===== config.mk =====
export PLATFORM = asap7
export DESIGN_NAME = point_subtraction
export DESIGN_NICKNAME = d
export VERILOG_FILES = /design/src/rtl/point_subtraction.sv
export SDC_FILE = /design/constraint.sdc
export NUM_CORES = 1
export LEC_CHECK = 0
export BUFFER_PORTS_ARGS = -buffer_cell BUFx2_ASAP7_75t_R
export CELL_PAD_IN_SITES_DETAIL_PLACEMENT = 0
export CELL_PAD_IN_SITES_GLOBAL_PLACEMENT = 1
export CORE_MARGIN = 1
export CORE_UTILIZATION = 40
export CORNER = TC
export CTS_CLUSTER_SIZE = 30
export DETAILED_ROUTE_END_ITERATION = 8
export PLACE_DENSITY_LB_ADDON = 0.08
export SETUP_SLACK_MARGIN = 10.0
export SYNTH_ARGS = -nofsm -noshare
export SYNTH_HDL_FRONTEND = slang
export SYNTH_SLANG_ARGS = --single-unit

===== constraint.sdc =====
# times in ps, capacitances in fF
create_clock -name clk -period 2580 [get_ports clk]
set_clock_uncertainty 15 [all_clocks]
set_input_delay 516 -clock clk [delete_from_list [all_inputs] [get_ports clk]]
set_output_delay 516 -clock clk [all_outputs]
set_load 5 [all_outputs]

===== src/rtl/point_subtraction.sv =====
// point_subtraction: affine R = P - Q over GF(p); POINT_SUBTRACTION_DOUBLE_EN compiles in the doubling case
module point_subtraction #(
  parameter int n = 10
) (
  input  logic         clk,
  input  logic         reset,
  input  logic         start,
  input  logic [n-1:0] p,
  input  logic [n-1:0] a,
  input  logic [n-1:0] x1,
  input  logic [n-1:0] y1,
  input  logic [n-1:0] x2,
  input  logic [n-1:0] y2,
  output logic [n-1:0] x3,
  output logic [n-1:0] y3,
  output logic         busy,
  output logic         result,
  output logic         infinity
);
  localparam int CW = $clog2(2*n+1);
  localparam logic [CW-1:0] MUL_LAST = CW'(n-1);
  localparam logic [CW-1:0] INV_LAST = CW'(2*n);
  typedef enum logic [3:0] {IDLE, NEG, CHECK, NUM, INV, SLOPE, X3, Y3, DONE} state_t;
  typedef struct packed {
    logic [n-1:0]  p, a, x1, y1, x2, y2;
    logic [n-1:0]  num, u, v, ia, ib;
    logic [n-1:0]  ma, mb, acc;
    logic [n-1:0]  rx, ry, x3, y3;
    logic [CW-1:0] cnt;
    logic          busy, result, inf, inf_pend, dbl;
  } dp_t;
  state_t state_q, state_d;
  dp_t dp_q, dp_d;
  logic [n-1:0] acc_dbl, acc_nx, rx_new;
  logic mul_last;
  function automatic logic [n-1:0] add_mod(input logic [n-1:0] x, input logic [n-1:0] y, input logic [n-1:0] m);
    logic [n:0] s;
    s = {1'b0, x} + {1'b0, y};
    return (s >= {1'b0, m}) ? s[n-1:0] - m : s[n-1:0];
  endfunction
  function automatic logic [n-1:0] sub_mod(input logic [n-1:0] x, input logic [n-1:0] y, input logic [n-1:0] m);
    return (x >= y) ? x - y : x - y + m;
  endfunction
  function automatic logic [n-1:0] half_mod(input logic [n-1:0] x, input logic [n-1:0] m);
    logic [n:0] t;
    t = {1'b0, x} + (x[0] ? {1'b0, m} : {(n+1){1'b0}});
    return t[n:1];
  endfunction
  assign acc_dbl  = add_mod(dp_q.acc, dp_q.acc, dp_q.p);
  assign acc_nx   = dp_q.mb[n-1] ? add_mod(acc_dbl, dp_q.ma, dp_q.p) : acc_dbl;
  assign mul_last = dp_q.cnt == MUL_LAST;
  assign rx_new   = sub_mod(sub_mod(acc_nx, dp_q.x1, dp_q.p), dp_q.x2, dp_q.p);
`ifdef POINT_SUBTRACTION_DOUBLE_EN
  logic [n-1:0] tri_sq_a;
  assign tri_sq_a = add_mod(add_mod(add_mod(acc_nx, acc_nx, dp_q.p), acc_nx, dp_q.p), dp_q.a, dp_q.p);
`else
  logic unused_dp;
  assign unused_dp = ^{dp_q.a, dp_q.dbl};
`endif
  always_comb begin
    state_d = state_q;
    dp_d = dp_q;
    if (state_q inside {NUM, SLOPE, X3, Y3}) begin
      dp_d.acc = acc_nx;
      dp_d.mb  = dp_q.mb << 1;
      dp_d.cnt = dp_q.cnt + CW'(1);
    end
    case (state_q)
      IDLE: if (start) begin
        dp_d.p = p;
        dp_d.a = a;
        dp_d.x1 = x1;
        dp_d.y1 = y1;
        dp_d.x2 = x2;
        dp_d.y2 = y2;
        dp_d.busy = 1'b1;
        dp_d.result = 1'b0;
        dp_d.inf = 1'b0;
        dp_d.inf_pend = 1'b0;
        state_d = NEG;
      end
      NEG: begin
        dp_d.y2 = (dp_q.y2 == '0) ? '0 : dp_q.p - dp_q.y2;
        state_d = CHECK;
      end
      CHECK: begin
        dp_d.v = dp_q.p;
        dp_d.ia = n'(1);
        dp_d.ib = '0;
        dp_d.cnt = '0;
        dp_d.acc = '0;
        dp_d.num = sub_mod(dp_q.y1, dp_q.y2, dp_q.p);
        dp_d.u = sub_mod(dp_q.x1, dp_q.x2, dp_q.p);
        dp_d.dbl = 1'b0;
        state_d = NUM;
        if (dp_q.x1 == dp_q.x2) begin
`ifdef POINT_SUBTRACTION_DOUBLE_EN
          if (dp_q.y1 == dp_q.y2 && dp_q.y1 != '0) begin
            dp_d.dbl = 1'b1;
            dp_d.u = add_mod(dp_q.y1, dp_q.y1, dp_q.p);
            dp_d.ma = dp_q.x1;
            dp_d.mb = dp_q.x1;
          end else begin
            dp_d.inf_pend = 1'b1;
            state_d = DONE;
          end
`else
          dp_d.inf_pend = 1'b1;
          state_d = DONE;
`endif
        end
      end
      NUM: begin
`ifdef POINT_SUBTRACTION_DOUBLE_EN
        if (!dp_q.dbl || mul_last) begin
          dp_d.cnt = '0;
          state_d = INV;
        end
        if (dp_q.dbl && mul_last) dp_d.num = tri_sq_a;
`else
        dp_d.cnt = '0;
        state_d = INV;
`endif
      end
      INV: begin
        if (dp_q.u == n'(1) || dp_q.v == n'(1) || dp_q.cnt == INV_LAST) begin
          dp_d.ma = (dp_q.u == n'(1)) ? dp_q.ia : dp_q.ib;
          dp_d.mb = dp_q.num;
          dp_d.acc = '0;
          dp_d.cnt = '0;
          state_d = SLOPE;
        end else begin
          dp_d.cnt = dp_q.cnt + CW'(1);
          if (!dp_q.u[0]) begin
            dp_d.u = dp_q.u >> 1;
            dp_d.ia = half_mod(dp_q.ia, dp_q.p);
          end else if (!dp_q.v[0]) begin
            dp_d.v = dp_q.v >> 1;
            dp_d.ib = half_mod(dp_q.ib, dp_q.p);
          end else if (dp_q.u >= dp_q.v) begin
            dp_d.u = (dp_q.u - dp_q.v) >> 1;
            dp_d.ia = half_mod(sub_mod(dp_q.ia, dp_q.ib, dp_q.p), dp_q.p);
          end else begin
            dp_d.v = (dp_q.v - dp_q.u) >> 1;
            dp_d.ib = half_mod(sub_mod(dp_q.ib, dp_q.ia, dp_q.p), dp_q.p);
          end
        end
      end
      SLOPE: if (mul_last) begin
        dp_d.ma = acc_nx;
        dp_d.mb = acc_nx;
        dp_d.acc = '0;
        dp_d.cnt = '0;
        state_d = X3;
      end
      X3: if (mul_last) begin
        dp_d.rx = rx_new;
        dp_d.mb = sub_mod(dp_q.x1, rx_new, dp_q.p);
        dp_d.acc = '0;
        dp_d.cnt = '0;
        state_d = Y3;
      end
      Y3: if (mul_last) begin
        dp_d.ry = sub_mod(acc_nx, dp_q.y1, dp_q.p);
        state_d = DONE;
      end
      DONE: begin
        dp_d.x3 = dp_q.inf_pend ? '0 : dp_q.rx;
        dp_d.y3 = dp_q.inf_pend ? '0 : dp_q.ry;
        dp_d.result = !dp_q.inf_pend;
        dp_d.inf = dp_q.inf_pend;
        dp_d.busy = 1'b0;
        state_d = IDLE;
      end
      default: state_d = IDLE;
    endcase
  end
  always_ff @(posedge clk or posedge reset) begin
    if (reset) begin
      state_q <= IDLE;
      dp_q <= '0;
    end else begin
      state_q <= state_d;
      dp_q <= dp_d;
    end
  end
  assign x3 = dp_q.x3;
  assign y3 = dp_q.y3;
  assign busy = dp_q.busy;
  assign result = dp_q.result;
  assign infinity = dp_q.inf;
endmodule


; Word-level counts from Yosys, hierarchy flattened
; Index checks and enable logic that the tools add are counted.
[classes]
n_reduce_logical = 25
addsub = 28
muxes = 57
n_eq_ne = 24
magnitude_cmp = 11
[op_table]
columns = op, count
row1 = 10-bit two-way mux, 32
row2 = 10-bit subtractor, 13
row3 = 10-bit >= comparator, 9
row4 = 30-bit two-way mux, 3
row5 = 10-bit adder, 8
row6 = 40-bit case mux with 2 select lines, 1
row7 = 10-bit by 10-bit adder with 11-bit output, 6
row8 = 40-bit two-way mux, 1
row9 = 10-bit case mux with 2 select lines, 2
row10 = 10-bit case mux with 4 select lines, 1
row11 = 4-bit case mux with 8 select lines, 1
row12 = 10-bit case mux with 3 select lines, 1
row13 = 4-bit two-way mux, 7
row14 = 11-bit by 10-bit >= comparator with 1-bit output, 2
row15 = "10-bit by 1-bit equality test with 1-bit output, second input constant", 2
row16 = 20-bit two-way mux, 1
row17 = "4-bit by 3-bit equality test with 1-bit output, second input constant", 4
row18 = "2-bit inequality test, second input constant", 8
row19 = 5-bit two-way mux, 3
row20 = 5-bit case mux with 3 select lines, 1
row21 = 2-bit AND reduction, 6
row22 = 10-bit equality test, 1
row23 = 10-bit zero test, 1
row24 = 2-bit nonzero test, 5
row25 = 18 further kinds, 26
[word_totals]
inputBits = 63
wordCells = 170
output_inout_bits = 23
register_bits = 183

; Longest topological paths before layout
; Gate-level depths: netlist of run 1.
[logic_depth]
depth_word = 18
mapped_depth = 62
ltp_nobuf = 58

; Worst setup path before layout of run 1
; No wires, ideal clock.
[synth_timing]
path_kind = flip-flop to flip-flop
startpoint = reg dp_q[182] (netlist name)
endpoint = reg dp_q[69] (netlist name)
setup_slack_ps = 516.4
period_less_slack_ps = 2063.6
path_buffers = 5
setup_time_ps = 8.5
required_ps = 2556.5
arrival_ps = 2040.1
path_stages_with_launch = 58
cell_sequence = DFFASRHQNx1 > BUFx2 > INVx2 > FAx1 > INVx1 > MAJx2 > AO21x1 > AO21x2 > BUFx6f > NAND2x2 > BUFx3 > AOI21x1 > INVx1 > FAx1 > INVx1 > FAx1 > FAx1 > OR2x2 > [22 not listed] > AO211x2 > AOI221x1 > BUFx6f > NAND2x1 > OA21x2 > FAx1 > FAx1 > FAx1 > NAND3x1 > AOI211x1 > OR5x1 > AO32x1 > AO222x2 > AND5x1 > MAJx2 > OA211x2 > OR3x1 > OA211x2
[synth_rtl]
columns = item, line_no
row1 = "start, declared", 33  ; dp_t dp_q, dp_d;
row2 = "start signal, assigned", 184  ; dp_q <= dp_d;

==> impl_metrics.tcl, run 1 <==
set metrics [dict create \
    outcome "finished clean" \
    post-route-period-util 0.946 \
    synth_top_flop_cell "DFFASRHQNx1" \
    grt_overflow_total 0 \
    cp.required_ps 2640 \
    ios 86 \
    fp-row-count 109 \
    hp-start "y3[0]" \
    clk_latency_ps 88 \
    ys_seq_elements 183 \
    drive_above_1_share 0.395 \
    max_freq_ghz 0.410 \
    grt_max_degree 75 \
    stdcell_count 3142 \
    n_fill_cell 4413 \
    cp_max_fo 29 \
    layout_commonest_cell "AO21x1" \
    reg2reg_slack_ps 139 \
    cpPeakStageDelay_ps 135 \
    reg2reg_to "dp_q[69]" \
    cts_buffer_depth 2 \
    start_util 0.403 \
    postRouteAntennaNets 0 \
    via_per_inst 8.65 \
    setup_tns_ps 0 \
    critPathCaptureType "flip-flop" \
    die_y_um 31.6 \
    cts_buffers 17 \
    drc 0 \
    drv_cap 0 \
    dieArea_um2 998 \
    htree_num_levels 4 \
    r2r_cells 51 \
    setup_viol 0 \
    holdPathEnd "y3[0]" \
    cp.arrival_ps 2501 \
    ys_warn_count 1 \
    cts_hold_buf 0 \
    cpLargestDelayFamily "adder cells" \
    crit_path_frequent_cell "FAx1" \
    grt_first_pass_wirelength_um 15000 \
    via_count 27200 \
    syn_area_per_cell_um2 0.127 \
    clk_pin_slew_ps 16 \
    worstMarginPinSlew_ps 243 \
    netlist_instances 2763 \
    cts_resized 0 \
    mostFrequentLayoutCells "AO21x1 (258), XNOR2x2 (251), INVx1 (237)" \
    wl_per_cell_um 3.35 \
    grt_pass1_vias 23400 \
    numClockSinks 183 \
    async_flop_share 1.00 \
    ys_types 50 \
    cts_tree "built" \
    root_buffer "BUFx8" \
    min_period_ps 2441 \
    slew_viol_final 0 \
    maxSlewHeadroom 0.241 \
    core_area_um2 869 \
    cts_setup_buffers 0 \
    min_path_type "flip-flop to flip-flop" \
    area_growth_pct 4.66 \
    rsz0062_at_grt "false" \
    syn_area_um2 350 \
    path_class "flip-flop to flip-flop" \
    r2r_start "dp_q[182]" \
    die_width_um 31.6 \
    worstSetupStartpointType "flip-flop" \
    drt_iter0_markers 642 \
    stdcell_area_um2 367 \
    hpwl_um 7960 \
    grt_usage 0.124 \
    placed_area_um2 358 \
    yosysSeqAreaShare 0.198 \
    routabilityCongestion 0.596 \
    critPathBufInv 7 \
    wirelength_um 10500 \
    finalHoldViolCount 0 \
    drtPass1Iterations 4 \
    hold_depth 1 \
    dp_cells 3110 \
    io_buffers 75 \
    n_antenna_cell 0 \
    fin_nets 2987 \
    cp_slowest_cell "FAx1" \
    fin_hold_ws_ps 41.0 \
]
kinds of logic after synthesis:
logic type,Yosys count,synth area share
adders and majority gates,283,0.120
and+or+nand+nor,762,0.203
AOI/OAI and AO/OA,776,0.262
other,1,0.000125
buffers and inverters,453,0.0763
DFF,183,0.198
xor gates and xnor gates,305,0.140
synth_stat cells, types with 71 or more instances:
cell,count,area [µm²]
AND2x2,131,11.5
AND3x1,100,8.75
AO21x1,258,22.6
BUFx2,189,13.8
DFFASRHQNx1,183,69.4
INVx1,238,10.4
MAJx2,215,28.2
NAND2x1,143,12.5
NOR2x1,87,7.61
OA211x2,71,8.28
OA21x2,137,14.0
OR3x1,86,7.52
XNOR2x2,251,40.3
worst max path at each step:
stage,cells past startpoint,start,to,slack (ps)
6_report,51,dp_q[182],dp_q[69],139
5_1_grt,51,dp_q[182],dp_q[69],60
4_1_cts,51,dp_q[180],dp_q[69],160
3_5_place_dp,51,dp_q[180],dp_q[69],178
3_3_place_gp,51,dp_q[180],dp_q[69],196
2_1_floorplan,57,dp_q[182],dp_q[69],516
worst reg2reg max path: cells and delay by family, from the launching register on:
family | cells | stage delay [ps]
adders and majority gates | 14 | 803
AOI/OAI and AO/OA | 16 | 688
and+or+nand+nor | 14 | 605
buffers and inverters | 7 | 263
DFF | 1 | 55
layer usage:
metal  GRT usage  wire (µm)  up-vias
M5        0.0150        125        0
M4        0.0233        778       95
M7             0          0        -
M3         0.266       5400     1468
M2         0.296       4230    16100
M1             -          -     9556
M6             0          0        0
registers in the layout, indices dropped and copies added (netlist names):
signal / flops
dp_q: 156
x3: 10
y3: 10
state_q: 4
busy: 1
infinity: 1
result: 1
stage by stage:
| step | utilization | worst slack (ps) |
|---|---|---|
| 2_1_floorplan | - | 516 |
| 3_3_place_gp | 0.412 | 196 |
| 3_5_place_dp | 0.412 | 178 |
| 4_1_cts | 0.422 | 160 |
| 5_1_grt | 0.422 | 60.3 |
| 6_report | 0.422 | 139 |
layout make-up:
cell class              instances  area [µm²]  area share
tie cells                     183        8.00      0.0218
well taps                     273        7.96      0.0217
repair buffers                103        8.03      0.0219
multi-input cells            2126         254       0.693
flip-flops and latches        183        69.4       0.189
inverters                     242        10.7      0.0291
clock buffers                  18        5.51      0.0150
clock inverters                14        2.93     0.00799
Power of run 1 is left out: the tool's default activity adds up to more than one toggle a clock period on the data nets, which glitch-free logic cannot reach.
==> run 2: changes to the inputs <==
Settings changed: CORE_UTILIZATION 40 to 51.
==> impl_metrics.tcl, run 2 (same netlist as run 1, synthesis figures left out) <==
set metrics [dict create \
    grt_first_pass_wirelength_um 14100 \
    finalHoldViolCount 0 \
    grt_overflow_total 0 \
    maxSlewHeadroom 0.269 \
    start_util 0.517 \
    post-route-period-util 0.947 \
    cpPeakStageDelay_ps 140 \
    largest_reg_flops 156 \
    postRouteAntennaNets 0 \
    pre_cts_slack_ps 181 \
    worstSetupStartpointType "flip-flop" \
    routabilityCongestion 0.612 \
    clk_latency_ps 89 \
    cts_resized 0 \
    wirelength_um 9640 \
    numClockSinks 183 \
    max_freq_ghz 0.409 \
    dieArea_um2 796 \
    wl_m3_um 4630 \
    multi_input_area_um2 254 \
    fp-row-count 96 \
    grt_pass1_vias 23800 \
    drv_cap 0 \
    cts_setup_buffers 0 \
    cts_buffer_depth 2 \
    drt_iter0_markers 619 \
    wl_per_cell_um 3.10 \
    regMostFlops "dp_q" \
    crit_path_frequent_cell "FAx1" \
    setup_tns_ps 0 \
    worstMarginPinSlew_ps 234 \
    area_growth_pct 4.27 \
    layout_commonest_cell "AO21x1" \
    cp_slowest_cell "FAx1" \
    cts_hold_buf 0 \
    m4WireLength_um 1050 \
    rsz0062_at_grt "false" \
    cts_tree "built" \
    fin_nets 2987 \
    via_per_inst 8.80 \
    htree_num_levels 4 \
    setup_viol 0 \
    critPathCaptureType "flip-flop" \
    drc 0 \
    hpwl_um 7150 \
    cts_buffers 17 \
    ios 86 \
    r2r_start "dp_q[181]" \
    min_path_type "flip-flop to flip-flop" \
    via_count 27400 \
    n_antenna_cell 0 \
    crit_start "dp_q[181]" \
    hp-start "y3[9]" \
    stdcell_count 3110 \
    clk_pin_slew_ps 17 \
    wl_m2_um 3730 \
    grt_max_degree 77 \
    cp.arrival_ps 2502 \
    fin_ws_ps 136 \
    regArea_um2 69.4 \
    dp_cells 3078 \
    die_y_um 28.2 \
    drtPass1Iterations 4 \
    grt_usage 0.143 \
    path_class "flip-flop to flip-flop" \
    slew_viol_final 0 \
    die_width_um 28.2 \
    io_buffers 75 \
    root_buffer "BUFx8" \
    core_area_um2 677 \
    mostFrequentLayoutCells "AO21x1 (258), XNOR2x2 (251), INVx1 (237)" \
    fin_hold_ws_ps 40.4 \
    cp_max_fo 29 \
    drive_above_1_share 0.395 \
    cp.required_ps 2638 \
    min_period_ps 2444 \
    outcome "finished clean" \
    n_fill_cell 3684 \
]
==> run 2: changes by cell type in the layout (fill, tap and decap cells not counted) <==
cell          previous run  this run
BUFx2                   75        76
BUFx3                   26        27
BUFx6f                   2         1
BUFx8                    1         2
CKINVDCx5p33             3         2
CKINVDCx6p67             1         2
CKINVDCx8                2         1
INVx11                   1         0
INVx3                    1         2
INVx4                    1         3
INVx5                    3         1
INVx6                    1         2
INVx8                    2         0
==> run 2: cell type report <==
class / count / share of cell area
Inverter: 242 / 0.0292
Tie cell: 183 / 0.0219
Clock inverter: 12 / 0.00634
Multi-Input combinational cell: 2126 / 0.696
Tap cell: 241 / 0.0192
Sequential cell: 183 / 0.190
Timing Repair Buffer: 103 / 0.0218
Clock buffer: 20 / 0.0158
==> run 2: per-stage QoR <==
step                      utilization  cell area, µm²
final                           0.539             365
after global routing            0.539             365
after CTS                       0.539             365
after detailed placement        0.528             357
after global placement          0.528             357
after floorplan                     -             358
==> run 2: worst max-delay path, delay by kind of cell (launching register included) <==
family / cells / cell delay, ps
compound gates: 16 / 678
fa+ha+maj: 15 / 873
buf+inv: 5 / 131
flops: 1 / 119
simple gates: 14 / 575
==> run 2: final timing paths <==
| check | cells after the start | end | slack, ps |
|---|---|---|---|
| max | 50 | dp_q[69] | 136 |
| min | 1 | y3[9] | 40 |
| max in group asynchronous | 4 | dp_q[41] | 1836 |
| min in group asynchronous | 2 | dp_q[136] | 422 |
| min reg2reg | 1 | y3[9] | 40 |
| max reg2reg | 50 | dp_q[69] | 136 |
==> run 2: routing by layer <==
layer	part of all wire	vias to the layer above	track usage
M1	-	9557	-
M2	0.39	15800	0.351
M3	0.48	1862	0.286
M4	0.11	162	0.0331
M5	0.023	2	0.0259
M6	0	2	0.0000777
M7	0.0010	-	0.00133
Power of run 2 is left out for the same reason.
==> run 3: changes to the inputs <==
Settings changed: CTS_BUF_LIST set to BUFx16f_ASAP7_75t_R.
==> impl_metrics.tcl, run 3 (same netlist as run 1, synthesis figures left out) <==
set metrics [dict create \
    outcome "finished clean" \
    r2r_cells 50 \
    rsz0062_at_grt "false" \
    grt_overflow_total 0 \
    crit_path_frequent_cell "FAx1" \
    area_growth_pct 4.23 \
    cts_resized 0 \
    via_count 27400 \
    cp.required_ps 2620 \
    n_antenna_cell 0 \
    mostFrequentLayoutCells "AO21x1 (258), XNOR2x2 (251), INVx1 (238)" \
    finalHoldViolCount 0 \
    drtPass1Iterations 4 \
    multi_input_area_um2 254 \
    hpwl_um 7150 \
    ios 86 \
    fp-row-count 96 \
    utilization 0.539 \
    cts_tree "built" \
    cp.arrival_ps 2484 \
    stdcell_count 3110 \
    n_fill_cell 3690 \
    wl_m3_um 4630 \
    reg2reg_to "dp_q[69]" \
    regMostFlops "dp_q" \
    hold_depth 1 \
    cp_slowest_cell "FAx1" \
    hp-start "y3[9]" \
    min_path_type "flip-flop to flip-flop" \
    wl_per_cell_um 3.10 \
    numClockSinks 183 \
    grt_max_degree 77 \
    die_y_um 28.2 \
    critPathCaptureType "flip-flop" \
    wl_m2_um 3710 \
    largest_reg_flops 156 \
    cts_buffers 17 \
    wirelength_um 9640 \
    holdPathEnd "y3[9]" \
    cpPeakStageDelay_ps 140 \
    clk_latency_ps 72 \
    drc 0 \
    worstMarginPinSlew_ps 234 \
    reg2reg_slack_ps 136 \
    worstSetupStartpointType "flip-flop" \
    clk_pin_slew_ps 16 \
    grt_usage 0.143 \
    setup_viol 0 \
    root_buffer "BUFx16f" \
    max_freq_ghz 0.409 \
    slew_viol_final 0 \
    drive_above_1_share 0.394 \
    min_period_ps 2444 \
    layout_commonest_cell "AO21x1" \
    grt_first_pass_wirelength_um 14100 \
    pre_cts_slack_ps 181 \
    dieArea_um2 796 \
    grt_pass1_vias 23800 \
    regArea_um2 69.4 \
    via_per_inst 8.81 \
    io_buffers 75 \
    htree_num_levels 4 \
    routabilityCongestion 0.612 \
    drt_iter0_markers 624 \
    setup_tns_ps 0 \
    fin_ws_ps 136 \
    fin_nets 2987 \
    cp_max_fo 29 \
    postRouteAntennaNets 0 \
    m4WireLength_um 1070 \
    path_class "flip-flop to flip-flop" \
    start_util 0.517 \
    cts_hold_buf 0 \
    dp_cells 3078 \
    r2r_start "dp_q[181]" \
    cts_setup_buffers 0 \
    die_width_um 28.2 \
    top_layer "M7" \
    core_area_um2 677 \
    post-route-period-util 0.947 \
    drv_cap 0 \
    cts_buffer_depth 2 \
    maxSlewHeadroom 0.269 \
]
[run 3: cell count changes in the layout (fill, tap and decap cells not counted), sizes merged]
cell  previous run  this run
INV            249       252
BUF            123       120
[run 3: worst max path at each step]
stage                   start        to  slack (ps)  depth (start not counted)
CTS                 dp_q[181]  dp_q[69]         176                         50
detailed placement  dp_q[181]  dp_q[69]         181                         50
finish              dp_q[181]  dp_q[69]         136                         50
global placement    dp_q[181]  dp_q[69]         208                         50
floorplan           dp_q[182]  dp_q[69]         516                         57
global route        dp_q[181]  dp_q[69]          57                         50
[run 3: metrics by stage]
stage / area (µm²) / hold WS [ps]
floorplan: 358 / 39.8
global placement: 357 / 41.5
detailed placement: 357 / 41.6
CTS: 365 / 41.2
global route: 365 / 42.2
finish: 365 / 40.4
[run 3: critical path: cells and delay by family (launching register included)]
family | cells | cell delay [ps]
compound gates | 16 | 677
fa+ha+maj | 15 | 871
buf+inv | 5 | 132
flops | 1 | 118
simple gates | 14 | 576
[run 3: final cells by class]
type                    count  area share
tie cells                 183      0.0219
repair buffers            103      0.0218
clock inverters            15     0.00679
inverters                 242      0.0293
multi-input cells        2126       0.696
flip-flops and latches    183       0.190
well taps                 241      0.0192
clock buffers              17      0.0149
[run 3: layer usage]
layer	vias up	track usage
M1	9557	-
M2	15700	0.352
M3	1947	0.286
M4	166	0.0327
M5	4	0.0258
M6	2	0.0000777
M7	-	0.00133
Power of run 3 is left out for the same reason.
